[src/rtl/lcd_pkg.sv]
// Shared constants, FSM encoding and helpers for the multi-field LCD1602 controller.
package lcd_pkg;

    localparam logic [7:0] LCD_CMD_FUNCSET = 8'h38;
    localparam logic [7:0] LCD_CMD_ENTRY   = 8'h06;
    localparam logic [7:0] LCD_CMD_DISPON  = 8'h0C;
    localparam logic [7:0] LCD_CMD_CLEAR   = 8'h01;
    localparam logic [7:0] LCD_CMD_LINE2   = 8'hC0;

    localparam logic [7:0] ASCII_SPACE = 8'h20;
    localparam logic [7:0] ASCII_ZERO  = 8'h30;
    localparam logic [7:0] ASCII_OVF   = 8'h2A;

    typedef enum logic [2:0] {
        S_IDLE,
        S_INIT,
        S_CONV,
        S_CURSOR,
        S_DATA,
        S_NEXT
    } state_t;

    // ceil(w * log10(2)) in integer arithmetic
    function automatic int bcd_digits(input int w);
        return (w * 30103 + 99999) / 100000;
    endfunction

    function automatic logic [7:0] init_cmd(input logic [1:0] i);
        case (i)
            2'd0:    return LCD_CMD_FUNCSET;
            2'd1:    return LCD_CMD_ENTRY;
            2'd2:    return LCD_CMD_DISPON;
            default: return LCD_CMD_CLEAR;
        endcase
    endfunction

endpackage

[src/rtl/bin2bcd_seq.sv]
// Sequential double-dabble converter: one add-3 cycle and one shift cycle per input bit.
module bin2bcd_seq #(
    parameter int BIN_WIDTH = 16,
    parameter int BCD_D     = 5
) (
    input  logic                   clk,
    input  logic                   reset,
    input  logic                   start_i,
    input  logic [BIN_WIDTH-1:0]   bin_i,
    output logic                   busy_o,
    output logic                   done_o,
    output logic [4*BCD_D-1:0]     bcd_o
);

    localparam int CW = $clog2(BIN_WIDTH + 1);

    logic [BIN_WIDTH-1:0] sh;
    logic [CW-1:0]        cnt;
    logic                 shift_phase;

    always_ff @(posedge clk) begin
        if (reset) begin
            busy_o      <= 1'b0;
            done_o      <= 1'b0;
            bcd_o       <= '0;
            sh          <= '0;
            cnt         <= '0;
            shift_phase <= 1'b0;
        end else begin
            done_o <= 1'b0;
            if (!busy_o) begin
                if (start_i) begin
                    busy_o      <= 1'b1;
                    sh          <= bin_i;
                    bcd_o       <= '0;
                    cnt         <= '0;
                    shift_phase <= 1'b0;
                end
            end else if (!shift_phase) begin
                for (int unsigned i = 0; i < BCD_D; i++) begin
                    if (bcd_o[4*i +: 4] >= 4'd5)
                        bcd_o[4*i +: 4] <= bcd_o[4*i +: 4] + 4'd3;
                end
                shift_phase <= 1'b1;
            end else begin
                {bcd_o, sh} <= {bcd_o[4*BCD_D-2:0], sh, 1'b0};
                shift_phase <= 1'b0;
                cnt         <= cnt + 1'b1;
                if (cnt == CW'(BIN_WIDTH - 1)) begin
                    busy_o <= 1'b0;
                    done_o <= 1'b1;
                end
            end
        end
    end

endmodule

[src/rtl/lcd1602_multifield_ctrl.sv]
// HD44780 8-bit driver: power-up commands, then round-robin refresh of numeric fields
// rendered as right-aligned ASCII decimal.
module lcd1602_multifield_ctrl
    import lcd_pkg::*;
#(
    parameter int                      NUM_FIELDS  = 2,
    parameter int                      BIN_WIDTH   = 16,
    parameter int                      NUM_DIGITS  = 5,
    parameter int                      SLOT_CYCLES = 800000,
    parameter logic [NUM_FIELDS*8-1:0] FIELD_ADDR  = {8'hCB, 8'h8B},
    parameter bit                      BLANK_ZEROS = 1'b1,
    parameter bit                      SKIP_UNCHGD = 1'b0
) (
    input  logic                             clk,
    input  logic                             reset,
    input  logic                             ready_i,
    input  logic [NUM_FIELDS*BIN_WIDTH-1:0]  values_i,
    output logic                             rs,
    output logic                             rw,
    output logic                             enable,
    output logic [7:0]                       data,
    output logic                             busy_o,
    output logic                             frame_done_o
);

    localparam int BCD_D = bcd_digits(BIN_WIDTH);
    localparam int MAXD  = (BCD_D > NUM_DIGITS) ? BCD_D : NUM_DIGITS;
    localparam int MAXS  = (NUM_DIGITS > 4) ? NUM_DIGITS : 4;
    localparam int IW    = $clog2(MAXS);
    localparam int SCW   = $clog2(SLOT_CYCLES);
    localparam int KW    = (NUM_FIELDS > 1) ? $clog2(NUM_FIELDS) : 1;

    state_t               state, state_next;
    logic [SCW-1:0]       slot_cnt;
    logic [IW-1:0]        idx;
    logic [KW-1:0]        k;
    logic                 busy_q;
    logic                 conv_started;
    logic [BIN_WIDTH-1:0] snap;
    logic [BIN_WIDTH-1:0] cur_value;
    logic [BIN_WIDTH-1:0] last_val [NUM_FIELDS];
    logic [7:0]           chars [NUM_DIGITS];
    logic [7:0]           fmt [NUM_DIGITS];

    logic                 cv_start, cv_busy, cv_done;
    logic [4*BCD_D-1:0]   cv_bcd;
    logic [4*MAXD-1:0]    bcd_pad;

    logic slot_last, k_last, slotted, en_win, skip;

    assign slot_last = (slot_cnt == SCW'(SLOT_CYCLES - 1));
    assign k_last    = (k == KW'(NUM_FIELDS - 1));
    assign slotted   = (state == S_INIT) || (state == S_CURSOR) || (state == S_DATA);
    assign en_win    = (slot_cnt >= SCW'(SLOT_CYCLES / 4)) && (slot_cnt < SCW'(SLOT_CYCLES / 2));
    assign cur_value = values_i[BIN_WIDTH*int'(k) +: BIN_WIDTH];
    assign skip      = SKIP_UNCHGD && (snap == last_val[k]);
    assign cv_start  = (state == S_CONV) && !conv_started && !cv_busy;
    assign rw        = 1'b0;
    assign busy_o    = busy_q;

    bin2bcd_seq #(
        .BIN_WIDTH (BIN_WIDTH),
        .BCD_D     (BCD_D)
    ) u_bcd (
        .clk     (clk),
        .reset   (reset),
        .start_i (cv_start),
        .bin_i   (cur_value),
        .busy_o  (cv_busy),
        .done_o  (cv_done),
        .bcd_o   (cv_bcd)
    );

    // Formatter: chars[0] is the most significant position on the display
    always_comb begin
        logic       ovf;
        logic       lead;
        logic [3:0] dig;
        bcd_pad = (4*MAXD)'(cv_bcd);
        ovf     = 1'b0;
        lead    = 1'b1;
        dig     = '0;
        for (int unsigned i = NUM_DIGITS; i < MAXD; i++) begin
            if (bcd_pad[4*i +: 4] != 4'd0) ovf = 1'b1;
        end
        for (int unsigned j = 0; j < NUM_DIGITS; j++) begin
            dig = bcd_pad[4*(NUM_DIGITS-1-j) +: 4];
            if (ovf) begin
                fmt[j] = ASCII_OVF;
            end else if (BLANK_ZEROS && lead && dig == 4'd0 && j != NUM_DIGITS - 1) begin
                fmt[j] = ASCII_SPACE;
            end else begin
                fmt[j] = ASCII_ZERO + {4'h0, dig};
                lead   = 1'b0;
            end
        end
    end

    always_ff @(posedge clk) begin
        if (reset) state <= S_IDLE;
        else       state <= state_next;
    end

    always_comb begin
        state_next   = state;
        rs           = 1'b0;
        enable       = 1'b0;
        data         = '0;
        frame_done_o = 1'b0;
        case (state)
            S_IDLE: begin
                if (ready_i) state_next = S_INIT;
            end
            S_INIT: begin
                data   = init_cmd(idx[1:0]);
                enable = en_win;
                if (slot_last && idx == IW'(3)) state_next = S_CONV;
            end
            S_CONV: begin
                if (cv_done) state_next = skip ? S_NEXT : S_CURSOR;
            end
            S_CURSOR: begin
                data   = FIELD_ADDR[8*int'(k) +: 8];
                enable = en_win;
                if (slot_last) state_next = S_DATA;
            end
            S_DATA: begin
                rs     = 1'b1;
                enable = en_win;
                for (int unsigned j = 0; j < NUM_DIGITS; j++) begin
                    if (idx == IW'(j)) data = chars[j];
                end
                if (slot_last && idx == IW'(NUM_DIGITS - 1)) state_next = S_NEXT;
            end
            S_NEXT: begin
                frame_done_o = k_last;
                state_next   = S_CONV;
            end
            default: state_next = S_IDLE;
        endcase
    end

    always_ff @(posedge clk) begin
        if (reset) begin
            slot_cnt     <= '0;
            idx          <= '0;
            k            <= '0;
            busy_q       <= 1'b0;
            conv_started <= 1'b0;
            snap         <= '0;
            for (int unsigned f = 0; f < NUM_FIELDS; f++) last_val[f] <= '0;
            for (int unsigned j = 0; j < NUM_DIGITS; j++) chars[j] <= '0;
        end else begin
            if (state == S_IDLE && ready_i) busy_q <= 1'b1;

            if (slotted) begin
                if (slot_last) begin
                    slot_cnt <= '0;
                    idx      <= (state_next == state) ? idx + 1'b1 : '0;
                end else begin
                    slot_cnt <= slot_cnt + 1'b1;
                end
            end else begin
                slot_cnt <= '0;
                idx      <= '0;
            end

            // Exactly one conversion per S_CONV visit, even if the converter goes idle early
            conv_started <= (state == S_CONV) && !cv_done && (conv_started || cv_start);
            if (cv_start) snap <= cur_value;

            if (state == S_CONV && cv_done) begin
                for (int unsigned j = 0; j < NUM_DIGITS; j++) chars[j] <= fmt[j];
            end
            if (state == S_DATA && state_next == S_NEXT) last_val[k] <= snap;
            if (state == S_NEXT) k <= k_last ? '0 : k + 1'b1;
        end
    end

endmodule
[config.mk]
export PLATFORM = asap7
export DESIGN_NAME = lcd1602_multifield_ctrl
export DESIGN_NICKNAME = d
export VERILOG_FILES = /design/src/rtl/lcd_pkg.sv /design/src/rtl/bin2bcd_seq.sv /design/src/rtl/lcd1602_multifield_ctrl.sv
export SDC_FILE = /design/constraint.sdc
export NUM_CORES = 1
export LEC_CHECK = 0
export BUFFER_PORTS_ARGS = -buffer_cell BUFx2_ASAP7_75t_R
export CORE_UTILIZATION = 33
export CORNER = TC
export CTS_CLUSTER_SIZE = 12
export DETAILED_ROUTE_END_ITERATION = 8
export GPL_TIMING_DRIVEN = 0
export PLACE_DENSITY_LB_ADDON = 0.25
export SYNTH_ARGS = -nofsm -noshare
export SYNTH_HDL_FRONTEND = slang
export SYNTH_HIERARCHICAL = 1
export SYNTH_MINIMUM_KEEP_SIZE = 0
export SYNTH_SLANG_ARGS = --single-unit
[constraint.sdc]
# times in ps, capacitances in fF
create_clock -name clk -period 420 [get_ports clk]
set_input_delay 63 -clock clk [delete_from_list [all_inputs] [get_ports clk]]
set_output_delay 63 -clock clk [all_outputs]
set_load 1 [all_outputs]
[asap7_excerpts/config.mk]
# Excerpt of asap7/config.mk
# The design's config.mk overrides what is set with ?=.
export DONT_USE_CELLS          = *x1p*_ASAP7* *xp*_ASAP7*
export DONT_USE_CELLS          += SDF* ICG*
export MIN_ROUTING_LAYER       ?= M2
export MIN_CLK_ROUTING_LAYER   ?= M4
export MAX_ROUTING_LAYER       ?= M7
[asap7_excerpts/tech.lef]
# Excerpt of asap7/lef/asap7_tech_1x_201209.lef
LAYER M2
  TYPE ROUTING ;
  DIRECTION HORIZONTAL ;
  WIDTH 0.018 ;
  PITCH 0.045 0.036 ;
END M2
LAYER M3
  TYPE ROUTING ;
  DIRECTION VERTICAL ;
  PITCH 0.036 ;
  WIDTH 0.018 ;
END M3
LAYER M4
  TYPE ROUTING ;
  DIRECTION HORIZONTAL ;
  PITCH 0.048 ;
  WIDTH 0.024 ;
END M4
LAYER M5
  TYPE ROUTING ;
  DIRECTION VERTICAL ;
  PITCH 0.048 ;
  WIDTH 0.024 ;
END M5
LAYER M6
  TYPE ROUTING ;
  DIRECTION HORIZONTAL ;
  PITCH 0.064 ;
  WIDTH 0.032 ;
END M6
LAYER M7
  TYPE ROUTING ;
  DIRECTION VERTICAL ;
  PITCH 0.064 ;
  WIDTH 0.032 ;
  TYPE ROUTING ;
  DIRECTION VERTICAL ;
END M7
# Excerpt of asap7/lef/asap7sc7p5t_28_R_1x_220121a.lef
SITE asap7sc7p5t
  CLASS CORE ;
  SIZE 0.054 BY 0.270 ;
END asap7sc7p5t
[asap7_excerpts/setRC.tcl]
# Excerpt of asap7/setRC.tcl
# kohm/um and fF/um, for estimates until the routed wires are extracted.
set_layer_rc -layer M2 -resistance 4.62311E-02 -capacitance 1.84542E-01
set_layer_rc -layer M3 -resistance 3.63251E-02 -capacitance 1.53955E-01
set_layer_rc -layer M4 -resistance 2.03083E-02 -capacitance 1.89434E-01
set_layer_rc -layer M5 -resistance 1.93005E-02 -capacitance 1.71593E-01
set_layer_rc -layer M6 -resistance 1.18619E-02 -capacitance 1.76146E-01
set_layer_rc -layer M7 -resistance 1.25311E-02 -capacitance 1.47030E-01
set_wire_rc -signal -resistance 3.23151E-02 -capacitance 1.73323E-01
set_wire_rc -clock -resistance 5.13971E-02 -capacitance 1.44549E-01
[asap7_excerpts/cells.lib]
/* Excerpt of the cell library that the flow read, with its values unchanged. It holds, for a
   selection of cell families, the type with the most total area after synthesis (run 1). Some cells
   of the worst setup path after layout (run 1) are included. Delay tables are given for some arcs
   of that path, cut to the rows and columns near its slews and loads. Of an arc's conditions, only
   those that set its delay on the path are kept. Further tables are examples, with their first few
   index points only. All files have the units and conditions of the first. Other cells, attributes
   and tables are omitted. */
/* asap7/lib/NLDM/asap7sc7p5t_AO_RVT_TT_nldm_211120.lib.gz */
library (asap7sc7p5t_AO_RVT_TT_nldm_211120) {
  delay_model : table_lookup;
  capacitive_load_unit (1,ff);
  leakage_power_unit : "1pW";
  time_unit : "1ps";
  voltage_unit : "1V";
  nom_temperature : 25;
  nom_voltage : 0.7;
  operating_conditions (PVT_0P7V_25C) {
    process : 1;
    temperature : 25;
    voltage : 0.7;
  }
  lu_table_template (delay_template_7x7_x1) {
    variable_1 : input_net_transition;
    variable_2 : total_output_net_capacitance;
  }
  cell (AO21x1_ASAP7_75t_R) {
    area : 0.08748;
    leakage_power () {
      value : 121.333;
    }
    pin (Y) {
      direction : output;
      function : "(A1 * A2) + (B)";
      max_capacitance : 46.08;
      timing () {
        related_pin : "A1";
        timing_sense : positive_unate;
        timing_type : combinational;
        cell_fall (delay_template_7x7_x1) {
          index_1 ("20, 40");
          index_2 ("0.72, 1.44");
          values ( \
            "24.4273, 27.4572", \
            "29.9196, 33.0527" \
          );
        }
      }
    }
    pin (A1) {
      direction : input;
      capacitance : 0.556025;
    }
    pin (A2) {
      direction : input;
      capacitance : 0.57002;
    }
    pin (B) {
      direction : input;
      capacitance : 0.570737;
    }
  }
}
/* asap7/lib/NLDM/asap7sc7p5t_INVBUF_RVT_TT_nldm_220122.lib.gz */
library (asap7sc7p5t_INVBUF_RVT_TT_nldm_211120) {
  lu_table_template (delay_template_7x7_x1) {
    variable_1 : input_net_transition;
    variable_2 : total_output_net_capacitance;
  }
  cell (BUFx2_ASAP7_75t_R) {
    area : 0.0729;
    pin (Y) {
      direction : output;
      function : "A";
      max_capacitance : 92.16;
      timing () {
        related_pin : "A";
        timing_sense : positive_unate;
        timing_type : combinational;
        cell_rise (delay_template_7x7_x1) {
          index_1 ("10, 20, 40");
          index_2 ("1.44, 2.88, 5.76, 11.52");
          values ( \
            "18.9382, 22.2233, 28.3809, 39.8884", \
            "22.2077, 25.515, 31.5351, 43.0399", \
            "27.6291, 31.04, 37.1229, 48.6769" \
          );
        }
      }
    }
    pin (A) {
      direction : input;
      capacitance : 0.534279;
    }
  }
  cell (INVx1_ASAP7_75t_R) {
    area : 0.04374;
    pin (Y) {
      direction : output;
      function : "!A";
      max_capacitance : 46.08;
      timing () {
        related_pin : "A";
        timing_sense : negative_unate;
        timing_type : combinational;
        cell_fall (delay_template_7x7_x1) {
          index_1 ("40, 80");
          index_2 ("1.44, 2.88, 5.76, 11.52");
          values ( \
            "17.8226, 24.5832, 35.049, 53.655", \
            "23.7179, 33.1966, 47.1425, 68.0362" \
          );
        }
      }
    }
    pin (A) {
      direction : input;
      capacitance : 0.619928;
    }
  }
}
/* asap7/lib/NLDM/asap7sc7p5t_OA_RVT_TT_nldm_211120.lib.gz */
library (asap7sc7p5t_OA_RVT_TT_nldm_211120) {
  lu_table_template (delay_template_7x7_x1) {
    variable_1 : input_net_transition;
    variable_2 : total_output_net_capacitance;
  }
  cell (OA22x2_ASAP7_75t_R) {
    area : 0.1458;
    pin (Y) {
      direction : output;
      function : "(A1 * B1) + (A1 * B2) + (A2 * B1) + (A2 * B2)";
      max_capacitance : 92.16;
      timing () {
        related_pin : "B1";
        timing_sense : positive_unate;
        timing_type : combinational;
        when : "(A1 * !A2 * !B2)";
        cell_fall (delay_template_7x7_x1) {
          index_1 ("5, 10, 20, 40");
          index_2 ("1.44, 2.88");
          values ( \
            "26.0569, 29.742", \
            "27.3962, 31.08", \
            "29.9929, 33.6711", \
            "34.9776, 38.6724" \
          );
        }
      }
    }
    pin (A1) {
      direction : input;
      capacitance : 0.547235;
    }
    pin (A2) {
      direction : input;
      capacitance : 0.585863;
    }
    pin (B1) {
      direction : input;
      capacitance : 0.500152;
    }
    pin (B2) {
      direction : input;
      capacitance : 0.554659;
    }
  }
  cell (OAI21x1_ASAP7_75t_R) {
    area : 0.11664;
    pin (Y) {
      direction : output;
      function : "(!A1 * !A2) + (!B)";
      max_capacitance : 46.08;
      timing () {
        related_pin : "A2";
        timing_sense : negative_unate;
        timing_type : combinational;
        cell_rise (delay_template_7x7_x1) {
          index_1 ("10, 20");
          index_2 ("0.72, 1.44");
          values ( \
            "11.6909, 14.5349", \
            "14.1583, 17.2087" \
          );
        }
      }
    }
    pin (A1) {
      direction : input;
      capacitance : 1.1124;
    }
    pin (A2) {
      direction : input;
      capacitance : 0.952497;
    }
    pin (B) {
      direction : input;
      capacitance : 1.25069;
    }
  }
}
/* asap7/lib/NLDM/asap7sc7p5t_SEQ_RVT_TT_nldm_220123.lib */
library (asap7sc7p5t_SEQ_RVT_TT_nldm_220123) {
  lu_table_template (delay_template_7x7) {
    variable_1 : input_net_transition;
    variable_2 : total_output_net_capacitance;
  }
  power_lut_template (passive_power_template_7x1) {
    variable_1 : input_transition_time;
  }
  cell (DFFHQNx1_ASAP7_75t_R) {
    area : 0.2916;
    leakage_power () {
      value : 229.737;
    }
    pin (QN) {
      direction : output;
      function : "IQN";
      max_capacitance : 46.08;
      timing () {
        related_pin : "CLK";
        timing_sense : non_unate;
        timing_type : rising_edge;
        cell_rise (delay_template_7x7) {
          index_1 ("20, 40");
          index_2 ("0.72, 1.44, 2.88");
          values ( \
            "51.8696, 56.7494, 64.6866", \
            "57.2704, 62.1524, 70.0953" \
          );
        }
      }
    }
    pin (CLK) {
      direction : input;
      capacitance : 0.474736;
      internal_power () {
        when : "(!D * !QN)";
        fall_power (passive_power_template_7x1) {
          index_1 ("5, 10, 20");
          values ( \
            "0.573837, 0.570405, 0.564506" \
          );
        }
      }
    }
    pin (D) {
      direction : input;
      capacitance : 0.558822;
    }
    ff (IQN,IQNN) {
      clocked_on : "CLK";
      next_state : "!D";
    }
  }
}
/* asap7/lib/NLDM/asap7sc7p5t_SIMPLE_RVT_TT_nldm_211120.lib.gz */
library (asap7sc7p5t_SIMPLE_RVT_TT_nldm_211120) {
  cell (NAND2x1_ASAP7_75t_R) {
    area : 0.08748;
    leakage_power () {
      value : 91.2355;
    }
    pin (Y) {
      direction : output;
      function : "(!A) + (!B)";
      max_capacitance : 46.08;
    }
    pin (A) {
      direction : input;
      capacitance : 0.990183;
    }
    pin (B) {
      direction : input;
      capacitance : 0.990331;
    }
  }
}
Word-level counts from Yosys, hierarchy flattened
Memories as Yosys holds them, arrays and structs flattened.
Cells that the tools add are included.
- bits in registers: 73
- bits in writable memories: 40
- output and inout bits: 13
- logic and storage cells: 161
- memories kept: 1
- memory list (name ; words ; bits a word ; read ports ; clocked after Yosys merged registers in ; write ports ; RTL line ; source):
    chars ; 5 ; 8 ; 5 ; 0 ; 5 ; lcd1602_multifield_ctrl.sv:42 ; logic [7:0] chars [NUM_DIGITS];
- add/subtract/negate cells: 14
- order comparisons: 7
- equal/unequal tests: 20
- shift-type cells: 2
- multiplexer cells: 57
- bitwise gates (word level): 8
- reductions and logical operators: 36
- operators with widths (kind ; number):
    2-to-1 mux 8 bit ; 14
    2-to-1 mux 20 bit ; 3
    2-to-1 mux 16 bit ; 3
    adder 6 x 4 -> 7 bit (first input constant) ; 5
    indexed part select 32 x 6 -> 16 bit ; 1
    one-hot mux 8 bit (3 select lines) ; 1
    adder 20 x 1 -> 20 bit (second input constant) ; 1
    adder 4 x 2 -> 4 bit (second input constant) ; 5
    equality test 20 bit (second input constant) ; 1
    >= comparator 20 x 18 -> 1 bit (second input constant) ; 1
    >= comparator 4 x 3 -> 1 bit (second input constant) ; 5
    < comparator 20 x 19 -> 1 bit (second input constant) ; 1
    2-to-1 mux 1 bit ; 20
    2-to-1 mux 4 bit ; 5
    2-to-1 mux 3 bit ; 6
    one-hot mux 3 bit (6 select lines) ; 1
    one-hot mux 6 bit (3 select lines) ; 1
    zero test 4 bit ; 4
    indexed part select 16 x 5 -> 8 bit (first input constant) ; 1
    2-to-1 mux 5 bit ; 3
    != test 3 bit (second input constant) ; 5
    equality test 3 x 2 -> 1 bit (second input constant) ; 4
    logical AND 1 bit ; 12
    AND reduction 2 bit ; 6
    other kinds (19) ; 35

Longest topological paths before layout
Gate-level depths: netlist (run 1).
- depth after elaboration: 9
- mapped depth: 9
- mapped depth without buffers: 7

Modules after synthesis
The synthesis (run 1) kept the hierarchy.
- by module, submodules not included (module ; times used ; cells an instance ; area an instance (um2) ; sequential area each (um2)):
    lcd1602_multifield_ctrl ; 1 ; 345 ; 42.909 ; 15.746
    bin2bcd_seq ; 1 ; 298 ; 37.164 ; 12.830

Least setup slack after synthesis (run 1)
OpenSTA, ideal clock, no wires.
- path type: register to register
- start point: register slot_cnt[0]
- end point: register slot_cnt[19]
- library setup time: 15.0 ps
- data arrival time: 332.5 ps
- required time: 405.0 ps
- path slack: 72.5 ps
- stages on the path, launching flop included: 8
- period minus slack after synthesis: 347.5 ps
- path through: DFFHQNx1 -> OR5x1 -> OR4x1 -> BUFx3 -> OR4x1 -> OR5x1 -> XNOR2x1 -> AND2x4
- cells in the longest elaborated chain, start to end: 2
- ends and longest elaborated chain (what ; RTL line ; source):
    start: declaration ; lcd1602_multifield_ctrl.sv:34 ; logic [SCW-1:0] slot_cnt;
    start signal: assignment ; lcd1602_multifield_ctrl.sv:161 ; slot_cnt <= slot_cnt + 1'b1;
    branches (longest 2 deep; another with adder 20 x 1 -> 20 bit) ; - ;
Several ways; the timed one is not identified.
A chain may end at the register's enable or synchronous reset.

Worst setup path after layout (run 1)
- start point: register idx[1]
- end point: output data[1]
- cells in the longest elaborated chain, start to end: 7
- ends and longest elaborated chain (what ; RTL line ; source):
    start: declaration ; lcd1602_multifield_ctrl.sv:35 ; logic [IW-1:0] idx;
    start signal: assignment ; lcd1602_multifield_ctrl.sv:159 ; idx <= (state_next == state) ? idx + 1'b1 : '0;
    zero test 3 bit ; lcd1602_multifield_ctrl.sv:131 ; if (idx == IW'(j)) data = chars[j];
    2-to-1 mux 8 bit (5 in series) ; lcd1602_multifield_ctrl.sv:131 ;
    one-hot mux 8 bit (3 select lines) (*) ; lcd1602_multifield_ctrl.sv:110 ; case (state)
    end: declaration ; lcd1602_multifield_ctrl.sv:21 ; output logic [7:0] data,
Every way passes the cells marked *; elsewhere a longest branch is shown, timed or not.

Cells and area after synthesis (run 1), for the excerpt's cell types
- cells by type (library cell ; number ; area (um2)):
    DFFHQNx1 ; 98 ; 28.577
    NAND2x1 ; 63 ; 5.511
    AO21x1 ; 62 ; 5.424
    BUFx2 ; 36 ; 2.624
    INVx1 ; 54 ; 2.362
    OAI21x1 ; 12 ; 1.400
    OA22x2 ; 2 ; 0.292
    other types (33) ; 316 ; 33.884
    all cells ; 643 ; 80.073

Slew, load and delay along the final worst setup path (run 1)
Extracted parasitics: loads include the wires, and delays are computed at the effective capacitance, not at the whole load.
- path type: register to output
- clock arrival at the launching flip-flop: 68.5 ps
- arc by arc (library cell ; arc ; edge in and out ; wire delay to the input (ps) ; input slew (ps) ; load capacitance (fF) ; cell delay (ps) ; output arrival (ps)):
    DFFHQNx1 ; CLK -> QN ; rise -> rise ; 0.0 ; 32.2 ; 0.79 ; 55.6 ; 124.2
    BUFx2 ; A -> Y ; rise -> rise ; 0.1 ; 18.2 ; 6.48 ; 32.0 ; 156.3
    BUFx2 ; A -> Y ; rise -> rise ; 0.6 ; 33.3 ; 8.30 ; 39.9 ; 196.8
    INVx1 ; A -> Y ; rise -> fall ; 0.3 ; 41.8 ; 2.90 ; 24.9 ; 222.0
    AO21x1 ; A1 -> Y ; fall -> fall ; 0.4 ; 29.1 ; 0.73 ; 27.0 ; 249.3
    OA22x2 ; B1 -> Y ; fall -> fall ; 0.1 ; 10.2 ; 0.99 ; 26.3 ; 275.6
    OA222x2 ; B1 -> Y ; fall -> fall ; 0.1 ; 11.1 ; 1.20 ; 31.1 ; 306.8
    OAI21x1 ; A2 -> Y ; fall -> rise ; 0.1 ; 12.7 ; 0.62 ; 11.9 ; 318.9
    BUFx2 ; A -> Y ; rise -> rise ; 0.1 ; 18.0 ; 1.44 ; 21.5 ; 340.5
- data arrival time: 340.6 ps
- required time: 357.0 ps
- path slack: 16.4 ps

==> results of run 1 <==
-- synth_stat cells, types with 5 or more instances --
cell      number  share of area [%]
OAI21x1       12                1.7
NOR2x1        23                2.5
AOI211x1      16                3.5
BUFx2         36                3.3
AO32x1         6               0.87
OR3x1         21                2.3
AOI21x1       15                2.2
XNOR2x2        5                1.0
BUFx3          6               0.66
AND4x1         6               0.76
OR5x1          5               0.73
NAND2x1       63                6.9
AND2x2        46                5.0
AND3x1        33                3.6
OA211x2       39                5.7
INVx1         54                2.9
DFFHQNx1      98                 36
OR2x2         12                1.3
OR4x1         11                1.4
OA21x2        35                4.5
AO21x1        62                6.8
AO22x1         7                1.1
OA33x2         6                1.1
-- routing by layer --
layer	GRT usage, %	vias to the layer above
M7	0	-
M6	0	0
M5	1.69	0
M4	1.83	59
M3	14.5	333
M2	16.3	3329
M1	-	2374
-- per-stage QoR --
step	cells	power [W]	util, %
5_1_grt	819	0.000503	37.4
3_3_place_gp	803	0.000315	36.4
2_1_floorplan	643	0.000306	-
3_5_place_dp	803	0.000315	36.4
6_report	819	0.000491	37.4
4_1_cts	819	0.000494	37.4
-- worst paths after layout --
path,end,slack [ps],from,cells after the start
worst max-delay path,data[1],16,idx[1],8
worst min-delay path,chars[0][36],10,reset,2
worst max register to register,slot_cnt[19],51,slot_cnt[0],7
worst min register to register,u_bcd/sh[10],56,u_bcd/sh[10],1
-- sequential cells by signal, indices dropped and copies added, names as in the netlist --
name / count
busy_o: 1
chars: 25
conv_started: 1
idx: 3
k: 1
slot_cnt: 20
state: 3
u_bcd/bcd_o: 20
u_bcd/busy_o: 1
u_bcd/cnt: 5
u_bcd/done_o: 1
u_bcd/sh: 16
u_bcd/shift_phase: 1
-- cells by family after synthesis --
logic type / after synthesis / synth area share [%]
DFF: 98 / 35.7
buffers and inverters: 101 / 7.56
xor gates and xnor gates: 8 / 1.62
AOI/OAI and AO/OA: 208 / 29.4
other: 1 / 0.0546
and+or+nand+nor: 227 / 25.7
-- where the power goes --
part	leakage (nW)	switching, W	internal (W)
sequential	21.4	0.000000727	0.000274
combinational	62.9	0.0000130	0.0000143
clock	2.85	0.000107	0.0000813
-- area by class of cell --
| class | instances | area [µm²] | share of cell area [%] |
|---|---|---|---|
| Multi-Input combinational cell | 443 | 45.4 | 50.9 |
| Sequential cell | 98 | 28.6 | 32.1 |
| Buffer | 45 | 3.56 | 3.99 |
| Timing Repair Buffer | 46 | 3.35 | 3.76 |
| Tap cell | 114 | 3.32 | 3.73 |
| Inverter | 56 | 2.51 | 2.81 |
| Clock buffer | 11 | 1.56 | 1.75 |
| Clock inverter | 5 | 0.787 | 0.884 |
| Tie cell | 1 | 0.0437 | 0.0491 |
-- critical path: cells and delay by family (launching register included) --
family | cells | cell delay (ps)
DFF | 1 | 56
buffers and inverters | 4 | 118
AOI/OAI and AO/OA | 4 | 96
-- layout by cell type, fill, tap and decap left out, types with 23 or more instances in the layout --
cell,synthesis,layout
DFFHQNx1,98,98
NOR2x1,23,23
OA21x2,35,35
BUFx2,36,82
OA211x2,39,39
AND2x2,46,46
AND3x1,33,33
INVx1,54,53
AO21x1,62,62
NAND2x1,63,63
-- repair_timing --
action | in CTS | in global routing
resized for setup | 0 | 1
endpoints found under the hold margin | 0 | 0
endpoints found under the setup margin | 0 | 1
==> impl_results.md, run 1 <==
* Fmax at 2.48 GHz
* Wirelength per Cell at 2.15 µm
* Pre-CTS setup slack at 53.9 ps
* Root Buffer: BUFx4
* Clock transition at path regs at 32 ps
* Dpl cell area at 86.8 µm²
* Mapped Area at 80.1 µm²
* Hold/Removal Path Class: in2reg
* CTS tree: done
* Asr flop ratio synth at 0%
* Worst-path cell chain: BUFx2 > BUFx2 > INVx1 > AO21x1 > OA22x2 > OA222x2 > OAI21x1 > BUFx2
* Seq/Total Area, Yosys at 35.7%
* YS warnings at 34
* Crit-path slowest cell: DFFHQNx1
* Seq cells post-synth at 98
* Rows at 57
* Design area at 89.1 µm²
* Cells after Synth at 643
* Final Max Slew Viols at 0
* Layout cell share with drive strength beyond 1 at 37.3%
* Hold buffer count at cts at 0
* Placer congestion estimate at 0.579
* Clock sink total at 98
* Vias/cell at 7.44
* Netlist cell types at 40
* Syn-to-layout area delta at 11.3%
* Core ar. at 239 µm²
* First-pass GRT wire length at 2.81 mm
* Setup TNS at 0 ps
* Tmin final at 404 ps
* Leak at 87.2 nW
* Worst-Margin Slew at 89.5 ps
* Max_slew headroom at 72.0%
* VDD IR max at 2.03 mV
* Die Y at 17.6 µm
* Worst skew pair latency at 71 ps
* Class of the most critical setup path: reg2out
* Die Width at 17.6 µm
* Maxcap violations at 0
* Starting density of the core at 33.6%
* Overall Global Routing Usage at 7.07%
* CTS H-tree depth at 3
* RSZ-0062 raised after global routing: no
* DRT iter0 DRCs at 125
* Routed wire length at 1.76 mm
* CP startpoint kind: register
* Top_reg_cell synth: DFFHQNx1
* CP dominant cell by count: BUFx2
* Pwr Density at 5510 nW/µm²
* Buffers on Ports at 46
* Status: complete, no violations
* Post-synth net total at 678
* CP endpoint kind: output port
* Detailed Place HPWL at 1.33 mm
* Top Layer Used: M5
* Post CTS Setup Buffer Count at 0
* Io pins at 48
* Vias at 6095
* Syn_area_per_cell at 0.125 µm²
* Largest net degree at the start of global routing at 19
* DRC Markers at 0
* Nets at 735
* M3 WL at 880 µm
* Final period utilization at 96.1%
* Clk_skew at 7.17 ps
* Worst Path Arrival at 341 ps
* Slowest stage delay, CP at 56 ps
* Routed Antenna Nets at 0
* Clk buf depth at 2
* Wl on M2 at 704 µm
* Crit path max fanout at 10
* Final hold viol count at 0
* ANT cells at 0
* Total CTS buffers at 9
* Die area at 309 µm²
* Grt ovf at 0
* Fillers at 1193
* Final setup fails at 0
* Number of global-route vias before repair at 5637
* M4 wire len at 125 µm
* Hold_ws at 10.2 ps
* Worst EP required at 357 ps
* First-pass DRT Iterations at 4
* Setup ws final at 16.4 ps
(Power assumes the default switching activity.)
==> inputs of run 2 (changes only) <==
- ABC_AREA: not set -> 1
==> impl_results.md, run 2 <==
* Inst Count DP at 887 (+10%)
* Cells on worst reg2reg path at 10 (+3)
* DRC Markers at 0 (unchanged)
* Rows at 60 (+5.3%)
* Wl on M2 at 790 µm (+12%)
* Die area at 339 µm² (+9.6%)
* Buffers on Ports at 46 (unchanged)
* Clk_skew at 5.73 ps (-1.44 ps)
* Fillers at 1318 (+10%)
* Overall Global Routing Usage at 6.15% (-0.92 points)
* CP startpoint kind: register
* Netlist cell types at 40 (unchanged)
* Seq cells post-synth at 98 (unchanged)
* Worst EP required at 357 ps (about the same)
* Top-count cell post-synth: DFFHQNx1
* Final setup fails at 0 (unchanged)
* Synth area leader: DFFHQNx1
* First-pass GRT wire length at 2.70 mm (-3.8%)
* Asr flop ratio synth at 0% (unchanged)
* Wirelength per Cell at 1.87 µm (-13%)
* Total CTS buffers at 9 (unchanged)
* Hold_ws at 10.5 ps (+0.254 ps)
* Final hold viol count at 0 (unchanged)
* Area of the multi-input gates at 51.7 µm² (+14%)
* Clk buf depth at 2 (unchanged)
* Maxcap violations at 0 (unchanged)
* Clock sink total at 98 (unchanged)
* Hold buffer count at cts at 0 (unchanged)
* CP endpoint kind: output port
* Pwr Density at 4810 nW/µm² (-13%)
* Most frequent cells after synthesis: DFFHQNx1, INVx1, NOR2x1
* Biggest regs: chars: 25 flops, slot_cnt: 20 flops, u_bcd/bcd_o: 20 flops
* RSZ-0062 raised after global routing: no
* DRT iter0 DRCs at 49 (-61%)
* Detailed Place HPWL at 1.32 mm (-0.37%)
* Hold EP: state[0]
* Leak at 92.0 nW (+5.5%)
* CTS tree: done
* Largest reg by FF count: chars
* Syn_area_per_cell at 0.123 µm² (-1.2%)
* Die Width at 18.4 µm (+4.7%)
* FF-to-FF setup slack at 54 ps (+4 ps)
* Clock transition at path regs at 34 ps (about the same)
* Core ar. at 265 µm² (+11%)
* Io pins at 48 (unchanged)
* Starting density of the core at 33.5% (-0.090 points)
* Status: complete, no violations
* Setup TNS at 0 ps (unchanged)
* FF-to-FF End: u_bcd/bcd_o[16]
* Crit path max fanout at 7 (-3)
* VDD IR max at 1.94 mV (-4.8%)
* Commonest cells after routing, fill and taps aside: DFFHQNx1, INVx1, NOR2x1
* Syn-to-layout area delta at 10.6%
* Delay-heaviest family, CP: flip-flops
* Die Y at 18.4 µm (+4.7%)
* M3 WL at 771 µm (-12%)
* Largest net degree at the start of global routing at 20 (+1)
* Final period utilization at 91.7% (-4.4 points)
* Post-CTS Resized at 0 (unchanged)
* Top_reg_cell synth: DFFHQNx1
* Vias at 5907 (-3.1%)
* Max_slew headroom at 72.1% (+0.084 points)
* Commonest non-fill, non-tap cell in the layout: DFFHQNx1
* Largest cells by area after synthesis: DFFHQNx1, NOR2x1, AOI21x1
* Slowest stage delay, CP at 75 ps (+20 ps)
* Crit-path slowest cell: DFFHQNx1
* Max reg flops at 25 (unchanged)
* WHS Path Cells at 2 (unchanged)
* Worst Path Arrival at 322 ps (-19 ps)
* Hold/Removal Path Class: in2reg
* YS warnings at 34 (unchanged)
* Vias/cell at 6.54 (-12%)
* Placer congestion estimate at 0.543 (-6.4%)
* ANT cells at 0 (unchanged)
* Seq/Total Area, Yosys at 32.2% (-3.5 points)
* Hold_sp: reset
* Final Max Slew Viols at 0 (unchanged)
* First-pass DRT Iterations at 4 (unchanged)
* Routed Antenna Nets at 0 (unchanged)
* Crit path buffers/inverters at 2 (-2)
* M4 wire len at 94 µm (-25%)
* Mapped Area at 88.7 µm² (+11%)
* Cells after Synth at 721 (+12%)
* Synth top area share at 32.2% (-3.5 points)
* Post-Layout Cell Count at 903 (+10%)
* Post CTS Setup Buffer Count at 0 (unchanged)
* Grt ovf at 0 (unchanged)
* Layout cell share with drive strength beyond 1 at 26.7% (-11 points)
* Reg area at 28.6 µm² (unchanged)
* Post-synth net total at 756 (+12%)
* Routed wire length at 1.69 mm (-4.2%)
* Worst skew pair latency at 70 ps (about the same)
* Worst-path cell chain: INVx1 > NOR2x1 > AO32x1 > OA21x2 > OR3x1 > BUFx2
* Crit Reg-Reg Startpoint: state[1]
* Fmax at 2.60 GHz (+4.8%)
* Nets at 813 (+11%)
* Class of the most critical setup path: reg2out
* Tmin final at 385 ps (-18.6 ps)
* CTS H-tree depth at 3 (unchanged)
* Root Buffer: BUFx4
* Number of global-route vias before repair at 5503 (-2.4%)
* Worst-Margin Slew at 89.3 ps (-0.268 ps)
run 2: cell types whose count changed after synthesis, sizes merged, moves of 15 or more:
cell,delta
AND2,-15
AO21,-17
AOI21,+40
AOI211,-15
INV,+51
NOR2,+55
OA211,-36
OAI21,+33
run 2: layout make-up:
type                    instances  area share [%]
well taps                     120            3.57
flip-flops and latches         98            29.1
tie cells                       1          0.0446
inverters                     107            5.11
clock inverters                 7            1.66
multi-input cells             482            52.6
plain buffers                  33            3.51
clock buffers                   9           0.936
repair buffers                 46            3.42
run 2: kinds of logic (layout without fill, tap and decap cells):
| logic type | Yosys count | in the layout | synth area share (%) |
|---|---|---|---|
| compound gates | 221 | 221 | 27.7 |
| xor+xnor | 3 | 3 | 0.542 |
| buf+inv | 140 | 202 | 9.53 |
| flops | 98 | 98 | 32.2 |
| other cells | 1 | 1 | 0.0493 |
| simple gates | 258 | 258 | 30.0 |
run 2: per-stage QoR:
| step | utilization, % | instance area [µm²] | worst slack (ps) | total power (W) |
|---|---|---|---|---|
| after floorplan | - | 88.7 | 106 | 0.000310 |
| after global placement | 36.1 | 95.6 | 61.5 | 0.000319 |
| after detailed placement | 36.1 | 95.6 | 62.6 | 0.000319 |
| after CTS | 37.0 | 98.2 | 33.1 | 0.000476 |
| after global routing | 37.0 | 98.2 | 21.2 | 0.000486 |
| final | 37.0 | 98.2 | 35.0 | 0.000472 |
run 2: worst max path at each step:
stage / startpoint / endpoint / slack (ps) / cells past startpoint
global placement: state[1] / u_bcd/bcd_o[8] / 62 / 10
detailed placement: state[1] / u_bcd/bcd_o[8] / 63 / 10
floorplan: state[1] / u_bcd/bcd_o[4] / 106 / 10
finish: idx[1] / data[4] / 35 / 6
global route: idx[1] / data[4] / 21 / 6
CTS: idx[1] / data[4] / 33 / 6
run 2: routing by layer:
layer | up-vias | track usage (%) | share of wire (%)
M7 | - | 0 | 0
M2 | 3226 | 15.6 | 47
M3 | 173 | 11.4 | 46
M1 | 2488 | - | -
M5 | 0 | 1.32 | 1.7
M6 | 0 | 0 | 0
M4 | 20 | 1.77 | 5.6
run 2: power by group:
group	switching [W]	leakage, nW	internal (W)	total [W]
combinational	0.0000161	68.4	0.0000152	0.0000313
sequential	0.000000717	21.4	0.000274	0.000275
clock	0.000113	2.15	0.0000522	0.000166
==> inputs of run 3 (changes only) <==
- GPL_TIMING_DRIVEN: 0 -> not set
==> impl_results.md, run 3 (synthesized netlist as in run 2, its figures left out) <==
* Rows at 60 (unchanged)
* Commonest non-fill, non-tap cell in the layout: DFFHQNx1
* Max reg flops at 25 (unchanged)
* Largest net degree at the start of global routing at 36 (+80%)
* Crit Reg-Reg Startpoint: state[1]
* Hold/Removal Path Class: in2reg
* Detailed Place HPWL at 1.27 mm (-4.1%)
* VDD IR max at 2.06 mV (+6.5%)
* Pwr Density at 5020 nW/µm² (+4.3%)
* Wirelength per Cell at 1.89 µm (+1.3%)
* Crit path from: idx[1]
* Core ar. at 265 µm² (unchanged)
* CP startpoint kind: register
* Worst EP required at 357 ps (about the same)
* FF-to-FF End: u_bcd/sh[3]
* First-pass GRT wire length at 2.67 mm (-1.2%)
* Setup ws final at 30.1 ps (-4.87 ps)
* Number of global-route vias before repair at 5403 (-1.8%)
* Worst-path cell chain: INVx1 > NOR2x1 > AO32x1 > OA21x2 > OR3x1 > BUFx2
* CTS tree: done
* Final setup fails at 0 (unchanged)
* Layout cell share with drive strength beyond 1 at 24.7% (-2.0 points)
* Worst Path Arrival at 327 ps (+5 ps)
* Placer congestion estimate at 0.552 (+1.8%)
* Commonest cells after routing, fill and taps aside: DFFHQNx1, INVx1, NOR2x1
* Syn-to-layout area delta at 7.02%
* Clk_skew at 6.07 ps (+0.346 ps)
* RSZ-0062 raised after global routing: no
* Status: complete, no violations
* Clock transition at path regs at 31 ps (-3 ps)
* Worst-Margin Slew at 136 ps (+46.7 ps)
* Slowest stage delay, CP at 74 ps (about the same)
* ANT cells at 0 (unchanged)
* Fmax at 2.56 GHz (-1.2%)
* Final Util at 35.8% (-1.2 points)
* Final hold viol count at 0 (unchanged)
* Io pins at 48 (unchanged)
* Die Y at 18.4 µm (unchanged)
* Die Width at 18.4 µm (unchanged)
* Routed Antenna Nets at 0 (unchanged)
* CP endpoint kind: output port
* Die area at 339 µm² (unchanged)
* Nets at 791 (-2.7%)
* DRT iter0 DRCs at 105 (+110%)
* Tmin final at 390 ps (+4.87 ps)
* First-pass DRT Iterations at 3 (-1)
* Setup TNS at 0 ps (unchanged)
* Pre-CTS setup slack at 59.5 ps (-3.11 ps)
* Crit path max fanout at 7 (unchanged)
* Clock sink total at 98 (unchanged)
* Max_slew headroom at 57.5% (-15 points)
* Maxcap violations at 0 (unchanged)
* Cells on worst reg2reg path at 9 (-1)
* Worst skew pair latency at 68 ps (-2 ps)
* DRC Markers at 0 (unchanged)
* Total CTS buffers at 9 (unchanged)
* Hold_ws at 22.9 ps (+12.5 ps)
* FF-to-FF setup slack at 61 ps (+7 ps)
* Hold_sp: reset
* Crit-path slowest cell: DFFHQNx1
* Final period utilization at 92.8% (+1.2 points)
* CTS H-tree depth at 3 (unchanged)
* Final Max Slew Viols at 0 (unchanged)
* Starting density of the core at 33.5% (unchanged)
* Largest reg by FF count: chars
* Vias at 5761 (-2.5%)
* Clk buf depth at 2 (unchanged)
* Buffers on Ports at 46 (unchanged)
* Class of the most critical setup path: reg2out
* Leak at 86.5 nW (-5.9%)
* Overall Global Routing Usage at 6.04% (-0.10 points)
* Root Buffer: BUFx4
* Biggest regs: chars: 25 flops, slot_cnt: 20 flops, u_bcd/bcd_o: 20 flops
* Post CTS Setup Buffer Count at 0 (unchanged)
* Grt ovf at 0 (unchanged)
* Worst setup endpoint: data[4]
* Routed wire length at 1.66 mm (-1.3%)
* Vias/cell at 6.55 (about the same)
-- run 3: cell types whose count changed in the layout (fill, tap and decap cells not counted), moves of 2 or more --
cell,before,now
BUFx6f,5,0
BUFx2,65,47
BUFx12f,3,0
CKINVDCx5p33,2,0
BUFx3,5,11
-- run 3: area by class of cell --
class | count | area [µm²]
Clock inverter | 4 | 0.394
Tap cell | 120 | 3.50
Multi-Input combinational cell | 482 | 51.7
Sequential cell | 98 | 28.6
Fill cell | 1322 | 170
Inverter | 107 | 5.02
Tie cell | 1 | 0.0437
Timing Repair Buffer | 57 | 4.32
Clock buffer | 11 | 1.43
-- run 3: timing repair --
| action | CTS | global route |
|---|---|---|
| resized for setup | 0 | 1 |
| hold buffers | 0 | 0 |
| setup endpoints to repair | 0 | 1 |
-- run 3: worst min path at each step --
stage	end	depth (start not counted)
4_1_cts	u_bcd/bcd_o[0]	2
6_report	u_bcd/bcd_o[1]	2
3_5_place_dp	chars[0][12]	1
2_1_floorplan	chars[0][12]	1
3_3_place_gp	chars[0][12]	1
5_1_grt	u_bcd/bcd_o[0]	2
-- run 3: worst max-delay path, delay by kind of cell, from the launching register on --
kind	cells	cell delay [ps]
buf+inv	2	51
simple gates	2	63
flops	1	74
compound gates	2	72
-- run 3: stage by stage --
stage	cell area, µm²	total power (W)	instances
after global placement	93.1	0.000318	865
final	95.0	0.000477	880
after CTS	95.0	0.000480	880
after global routing	95.0	0.000489	880
after floorplan	88.7	0.000310	721
after detailed placement	93.1	0.000317	865
-- run 3: power by group --
group	internal (W)	switching (W)	total (W)
clock	0.0000706	0.000101	0.000172
sequential	0.000275	0.000000723	0.000275
combinational	0.0000140	0.0000156	0.0000297
-- run 3: routing by layer --
layer  wire length (µm)  track usage, %  vias to the layer above
M1                    -               -                     2443
M2                  807            15.6                     3139
M3                  747            11.1                      156
M4                   83            1.83                       23
M5                   25            1.10                        0
M6                    0               0                        0
M7                    0               0                        -
